**config.mk**
```make
export PLATFORM = ihp-sg13g2
export DESIGN_NAME = dp_pipe_ctrl
export DESIGN_NICKNAME = d
export VERILOG_FILES = /design/src/rtl/dp_pipe_ctrl.sv
export SDC_FILE = /design/constraint.sdc
export NUM_CORES = 1
export LEC_CHECK = 0
export BUFFER_PORTS_ARGS = -buffer_cell sg13g2_buf_4
export CORE_ASPECT_RATIO = 2
export CORE_UTILIZATION = 45
export DETAILED_ROUTE_END_ITERATION = 7
export PLACE_DENSITY = 0.69
export SLEW_MARGIN = 40
export SYNTH_ARGS = -nofsm -noshare
export SYNTH_HDL_FRONTEND = slang
export SYNTH_SLANG_ARGS = --single-unit
```
**constraint.sdc**
```tcl
create_clock -name clk -period 4.7 [get_ports clk]
set_clock_uncertainty 0.05 [all_clocks]
set_input_delay 0.705 -clock clk [delete_from_list [all_inputs] [get_ports clk]]
set_output_delay 0.705 -clock clk [all_outputs]
set_load 0.02 [all_outputs]
```
**src/rtl/dp_pipe_ctrl.sv**
```systemverilog
// Issue and credit controller for a fixed-latency dot-product datapath.
// Tracks results in flight, buffers them in a result FIFO and switches FP16/FP32 mode through a drain.
module dp_pipe_ctrl #(
  parameter int LATENCY = 5,
  parameter int DEPTH   = 8,
  parameter int DATA_W  = 32
) (
  input  logic              clk,
  input  logic              reset,
  input  logic              in_valid,
  input  logic              in_mode,
  output logic              in_ready,
  output logic              dp_mode,
  output logic              dp_issue,
  input  logic [DATA_W-1:0] dp_result,
  output logic              out_valid,
  input  logic              out_ready,
  output logic [DATA_W-1:0] out_data,
  output logic              out_mode,
  output logic              busy
);

  localparam int PW = $clog2(DEPTH);
  localparam int CW = $clog2(DEPTH + 1);
  localparam int IW = $clog2(LATENCY + 1);
  localparam int SW = $clog2(DEPTH + LATENCY + 1);
  localparam logic [DATA_W-1:0] FP16_MASK = DATA_W'(17'h0FFFF);

  typedef enum logic [1:0] {
    RUN,
    DRAIN,
    SWITCH
  } state_t;

  state_t            state;
  state_t            state_nxt;
  logic              pend_mode;

  logic [LATENCY-1:0] vld_sr;
  logic [LATENCY-1:0] tag_sr;
  logic [IW-1:0]      inflight;
  logic [IW-1:0]      inflight_left;

  logic [DATA_W-1:0] mem     [DEPTH];
  logic              mem_tag [DEPTH];
  logic [PW-1:0]     wr_ptr;
  logic [PW-1:0]     rd_ptr;
  logic [PW-1:0]     rd_ptr_nxt;
  logic [CW-1:0]     fifo_count;
  logic [CW-1:0]     count_nxt;

  logic              credit_ok;
  logic              accept;
  logic              push;
  logic              push_tag;
  logic [DATA_W-1:0] push_data;
  logic              pop;
  logic              drain_done;

  assign accept   = in_valid & in_ready;
  assign dp_issue = accept;

  assign push      = vld_sr[LATENCY-1];
  assign push_tag  = tag_sr[LATENCY-1];
  assign push_data = push_tag ? dp_result : (dp_result & FP16_MASK);

  assign out_valid = (fifo_count != '0);
  assign pop       = out_valid & out_ready;
  assign busy      = (inflight != '0) | (fifo_count != '0);

  // Credits cover every result already issued, so the FIFO can never be asked to overflow.
  assign credit_ok = (SW'(inflight) + SW'(fifo_count)) < SW'(DEPTH);

  // The result leaving the shift register this cycle is already safe in the FIFO,
  // so the drain is finished once nothing else remains behind it.
  assign inflight_left = inflight - IW'(push);
  assign drain_done    = (inflight_left == '0);

  assign rd_ptr_nxt = rd_ptr + PW'(pop);
  assign count_nxt  = fifo_count + CW'(push) - CW'(pop);

  always_ff @(posedge clk or negedge reset) begin
    if (!reset) begin
      state     <= RUN;
      pend_mode <= 1'b0;
      dp_mode   <= 1'b0;
    end else begin
      state <= state_nxt;
      if (state == RUN && state_nxt == DRAIN)
        pend_mode <= in_mode;
      if (state == SWITCH)
        dp_mode <= pend_mode;
    end
  end

  always_comb begin
    state_nxt = state;
    case (state)
      RUN:     if (in_valid && (in_mode != dp_mode)) state_nxt = DRAIN;
      DRAIN:   if (drain_done) state_nxt = SWITCH;
      SWITCH:  state_nxt = RUN;
      default: state_nxt = RUN;
    endcase
  end

  always_comb begin
    in_ready = 1'b0;
    if (reset && state == RUN)
      in_ready = credit_ok && (in_mode == dp_mode);
  end

  always_ff @(posedge clk or negedge reset) begin
    if (!reset) begin
      vld_sr   <= '0;
      tag_sr   <= '0;
      inflight <= '0;
    end else begin
      vld_sr   <= {vld_sr[LATENCY-2:0], accept};
      tag_sr   <= {tag_sr[LATENCY-2:0], dp_mode};
      inflight <= inflight_left + IW'(accept);
    end
  end

  always_ff @(posedge clk) begin
    if (push) begin
      mem[wr_ptr]     <= push_data;
      mem_tag[wr_ptr] <= push_tag;
    end
  end

  always_ff @(posedge clk or negedge reset) begin
    if (!reset) begin
      wr_ptr     <= '0;
      rd_ptr     <= '0;
      fifo_count <= '0;
    end else begin
      if (push)
        wr_ptr <= wr_ptr + 1'b1;
      rd_ptr     <= rd_ptr_nxt;
      fifo_count <= count_nxt;
    end
  end

  // Head register: a push landing in the next head slot bypasses the memory read.
  always_ff @(posedge clk or negedge reset) begin
    if (!reset) begin
      out_data <= '0;
      out_mode <= 1'b0;
    end else if (count_nxt != '0) begin
      if (push && (wr_ptr == rd_ptr_nxt)) begin
        out_data <= push_data;
        out_mode <= push_tag;
      end else begin
        out_data <= mem[rd_ptr_nxt];
        out_mode <= mem_tag[rd_ptr_nxt];
      end
    end
  end

  a_no_pop_empty: assert property (@(posedge clk) disable iff (!reset)
    !(pop && fifo_count == '0));

  a_no_push_full: assert property (@(posedge clk) disable iff (!reset)
    !(push && fifo_count == CW'(DEPTH)));

endmodule

```
Yosys cells after proc, flatten, opt, wreduce, memory -nomap -nowiden
Memory sizes are Yosys's and may differ from the RTL's. A register that Yosys moved wholly into a read port is not among the register bits.
Cells that the tools add are included.
W data, S select, Z words.
Storage, ports and cells
  register bits after elaboration: 27
  bits in writable memories: 264
  input bits: 37
  logic and storage cells: 45
  memories kept: 2
Memories
  mem: depth 8, width 32, rd ports 1, clocked after Yosys merged registers in 1, wr ports 1, RTL line 44  | logic [DATA_W-1:0] mem [DEPTH];
  mem_tag: depth 8, width 1, rd ports 1, clocked after Yosys merged registers in 1, wr ports 1, RTL line 45  | logic mem_tag [DEPTH];
Operators by class
  add/sub/neg operators: 7
  $lt $le $gt $ge: 1
  equal/unequal tests: 5
  muxes and demuxes: 7
  bitwise logic cells: 3
  reductions and logical operators: 11
Operators by type and width (number)
  $mux W32: 1
  $reduce_bool A4 Y1: 2
  $add A3 B1 Y3: 2
  $add A3 B4 Y4: 1
  $add A4 B1 Y4: 1
  $eq A2 B1 Y1 const B: 2
  $logic_and A1 B1 Y1: 4
  $lt A4 B4 Y1 const B: 1
  $mux W2: 2
  $pmux W2 S2: 1
  $sub A4 B1 Y4: 1
  $add A3 B1 Y3 const B: 1
  $logic_not A3 Y1: 1
  $mux W1: 3
  $reduce_bool A3 Y1: 1
  $sub A3 B1 Y3: 1
  $and A1 B1 Y1: 2
  $eq A2 B2 Y1 const B: 1
  $logic_not A1 Y1: 2
  $logic_not A2 Y1: 1
  $eq A1 B1 Y1: 1
  $ne A1 B1 Y1: 1
  $or A1 B1 Y1: 1

Longest topological paths before layout
  word-level depth: 6
  depth in mapped cells: 12
  mapped depth without buffers: 7

Worst setup path before layout
No wires, ideal clock.
  path type: input -> output
  start point: input port in_mode
  end point: output port dp_issue
  arrival time: 1.303 ns
  required time: 3.945 ns
  setup slack: 2.642 ns
  cell stages on the path: 5
  cells stage by stage: xnor2_1 -> and3_1 -> and3_1 -> mux2_1 -> buf_1
Between the ends
  word-level cells in the longest chain between the ends: 4
RTL lines
  start, declared: RTL line 11  | input logic in_mode,
  $eq A1 B1 Y1: RTL line 109  | in_ready = credit_ok && (in_mode == dp_mode);
  $logic_and A1 B1 Y1: RTL line 109
  $mux W1: RTL line 108  | if (reset && state == RUN)
  $and A1 B1 Y1: RTL line 60  | assign accept = in_valid & in_ready;
  end, declared: RTL line 14  | output logic dp_issue,
No other way between the ends.

Worst setup path after layout
  start point: register rd_ptr[2]
  end point: register out_data[10] (read register of mem)
Between the ends
  word-level cells in the longest chain between the ends: 1
RTL lines
  start, declared: RTL line 47  | logic [PW-1:0] rd_ptr;
  start signal, assigned: RTL line 139  | rd_ptr <= rd_ptr_nxt;
  $add A3 B1 Y3: RTL line 79  | assign rd_ptr_nxt = rd_ptr + PW'(pop);
  end, declared: RTL line 18  | output logic [DATA_W-1:0] out_data,
No other way between the ends.
A chain may end at the register's enable or synchronous reset.

==> summary.txt <==
Die
  • Die height: 396 microns
  • Placeable core region: 64600 sq um
  • DIE AREA: 85300 sq um
  • FP Rows: 95
  • Die width: 215 microns
  • Num tapcells: 0
  • I/O pin cnt: 75
  • Starting density of the core: 45.3%

Layout
  • Commonest non-fill, non-tap cell in the layout: dfrbpq_1
  • Fin nets: 1958
  • Share of cells above drive strength 1: 7.11%
  • Most frequent cells in the layout: dfrbpq_1, tiehi, buf_1
  • Fin area: 35000 sq um
  • ANT cells: 0
  • Area Overhead vs Synth: 19.4%

Routing
  • Drt pass-1 iters: 5
  • Routed wl Metal3: 21900 microns
  • Post-route ant nets: 0
  • Number of remaining DRC errors: 0
  • WL Metal4: 2410 microns
  • Routed wire length: 58400 microns
  • DR vias/cell: 6.37
  • Routed WL per cell: 30.3 microns
  • WL Metal2: 34100 microns
  • DR vias: 12300
  • Starting DRT DRC Count: 714

Setup path
  • R2R Path Start: rd_ptr[2]
  • Worst setup SP type: register
  • Max FO, Critical Path: 8
  • Worst Setup SP: rd_ptr[2]
  • Crit-path max cell delay: 280 ps
  • Critical path type: reg2reg
  • R2R Setup Slk: 2400 ps
  • Most used cell, CP: buf_1
  • CP Capture Type: register
  • WP data arrival: 2400 ps
  • R2R cell count: 11
  • Slowest-stage cell, CP: buf_1
  • Cell Chain, Critical Path: buf_1 -> buf_1 -> buf_1 -> buf_1 -> buf_1 -> mux2_1 -> inv_1 -> o21ai_1 -> a221oi_1 -> or3_1 -> a22oi_1
  • WP data required: 4800 ps
  • Reg2reg end: out_data[10]

Timing
  • Max-fanout violation count: 0
  • Fmax achieved: 0.434 GHz
  • Slew HR: 76.3%
  • Setup violations, final: 0
  • Worst-margin pin slew: 593 ps
  • Setup TNS Final: 0 ps
  • Period minus WS final: 2300 ps
  • Slew Limit Fails: 0
  • Final period util: 49.0%
  • RSZ-0062 raised after global routing: false
  • Final hold vios: 0

CTS
  • Worst skew pair latency: 280 ps
  • Root Buffer: buf_16
  • H-tree depth: 3
  • Post-CTS sizing: 0
  • CTS Hold Buffers Added: 0
  • CTS tree: done
  • Clock buffer depth: 3
  • # clock sinks: 324
  • Post-CTS setup buffers: 0
  • Clk slew on worst S/H paths: 30 ps
  • CTS buffer count: 50

GRT
  • GRT overflow: 0
  • GRT Util Overall: 9.07%
  • First-pass GRT wire length: 88800 microns
  • Largest net degree at the start of global routing: 9
  • Initial antenna violation count: 0
  • Vias in the first global route: 12100

Place
  • Input/output buffers: 74
  • HPWL after DPL: 45500 microns
  • Placer Congestion: 0.506
  • Area after DPL: 32400 sq um

Power and ir drop
  • Pwr dens: 318 nW/um^2
  • Worst vdd ir: 9.27 mV
  • Leak: 2090 nW

Yosys
  • Syn Area/Cell: 19.5 sq um
  • Yosys top cell area share: 54.2%
  • Cells after Synth: 1499
  • Sequential area share after synthesis: 54.2%
  • Synth Flop Type: dfrbpq_1
  • Register bit count reported by yosys: 324
  • Largest area contributor in the netlist: dfrbpq_1
  • Synth top area cells: dfrbpq_1, mux2_1, mux4_1
  • Yosys warns: 1
  • Yosys cell types: 34
  • Post-Syn Area: 29300 sq um

Min path
  • Hold Path End: tag_sr[1]
  • Hold path cells: 0
  • Worst Min Path Start: tag_sr[0]
  • Hold Crit Class: reg2reg

Status
  • Outcome: finished clean

Run
  • Maxcap violations: 0
Yosys cell counts (3+ instances only):
master and number:
a21o_1 15, a21oi_1 44, a221oi_1 20, a22oi_1 70, and2_1 17, and3_1 3, buf_1 136, buf_2 27
buf_4 4, buf_8 3, dfrbpq_1 324, inv_1 43, mux2_1 177, mux4_1 46, nand2_1 163, nand2b_1 38
nand3_1 52, nand3b_1 20, nand4_1 4, nor2_1 51, nor2b_1 6, nor3_1 18, o21ai_1 171, or2_1 7
or3_1 19, xnor2_1 10, xor2_1 4
worst max-delay path: cells and delay by family (launching register included):
kind            cells  cell delay, ps
flops               1             230
compound gates      3             300
buf+inv             6            1250
mux                 1             220
simple gates        1             120
sequential cells by signal, indices dropped and copies added, names as in the netlist:
name,cells
rd_ptr,3
tag_sr,5
state,2
fifo_count,4
mem_tag,8
vld_sr,5
dp_mode,1
pend_mode,1
mem,256
inflight,3
out_mode,1
wr_ptr,3
out_data,32
power breakdown:
group	internal [mW]	switching, mW	total (mW)
sequential	4.87	0.396	5.26
clock	1.76	0.851	2.62
combinational	1.60	1.65	3.26
stage by stage:
step                      hold WS, ps  setup slack (ps)  power [mW]  std cells  util [%]
after floorplan                   134              2640        7.57       1762         -
after detailed placement          135              2370        8.52       1869      50.1
after global placement            135              2410        8.42       1869      50.1
final                             141              2400        11.1       1927      54.1
after CTS                         142              2420        11.1       1927      54.1
after global routing              147              2260        11.6       1927      54.1
how the worst max path moves through the flow:
stage                         endpoint  cells past startpoint
after global placement    out_data[16]                      9
after global routing      out_data[18]                     11
after detailed placement  out_data[10]                      9
after floorplan               dp_issue                      5
final                     out_data[10]                     11
after CTS                 out_data[10]                     11
layout make-up:
type,instances,area [sq um]
Fill cell,3472,29600
Sequential cell,324,15900
Multi-Input combinational cell,960,11800
Clock buffer,57,2590
Timing Repair Buffer,277,2550
Tie cell,264,1920
Inverter,44,245
Clock inverter,1,10.9
kinds of logic after synthesis:
kind of cell              after synthesis  share of synthesized area (%)
DFF                                   324                           54.2
xor gates and xnor gates               14                          0.694
and+or+nand+nor                       402                           11.7
other                                   1                         0.0248
AOI/OAI and AO/OA                     321                           10.9
buffers and inverters                 214                           5.48
muxes                                 223                           16.9
routing by layer:
metal | share of wire [%] | vias to the layer above | GRT usage (%)
Metal3 | 38 | 350 | 12.1
Metal4 | 4.1 | 2 | 0.127
Metal5 | 0.021 | - | 0
Metal2 | 58 | 5749 | 25.3
Metal1 | - | 6171 | -
Note: power is estimated with default switching activity, not from simulation.
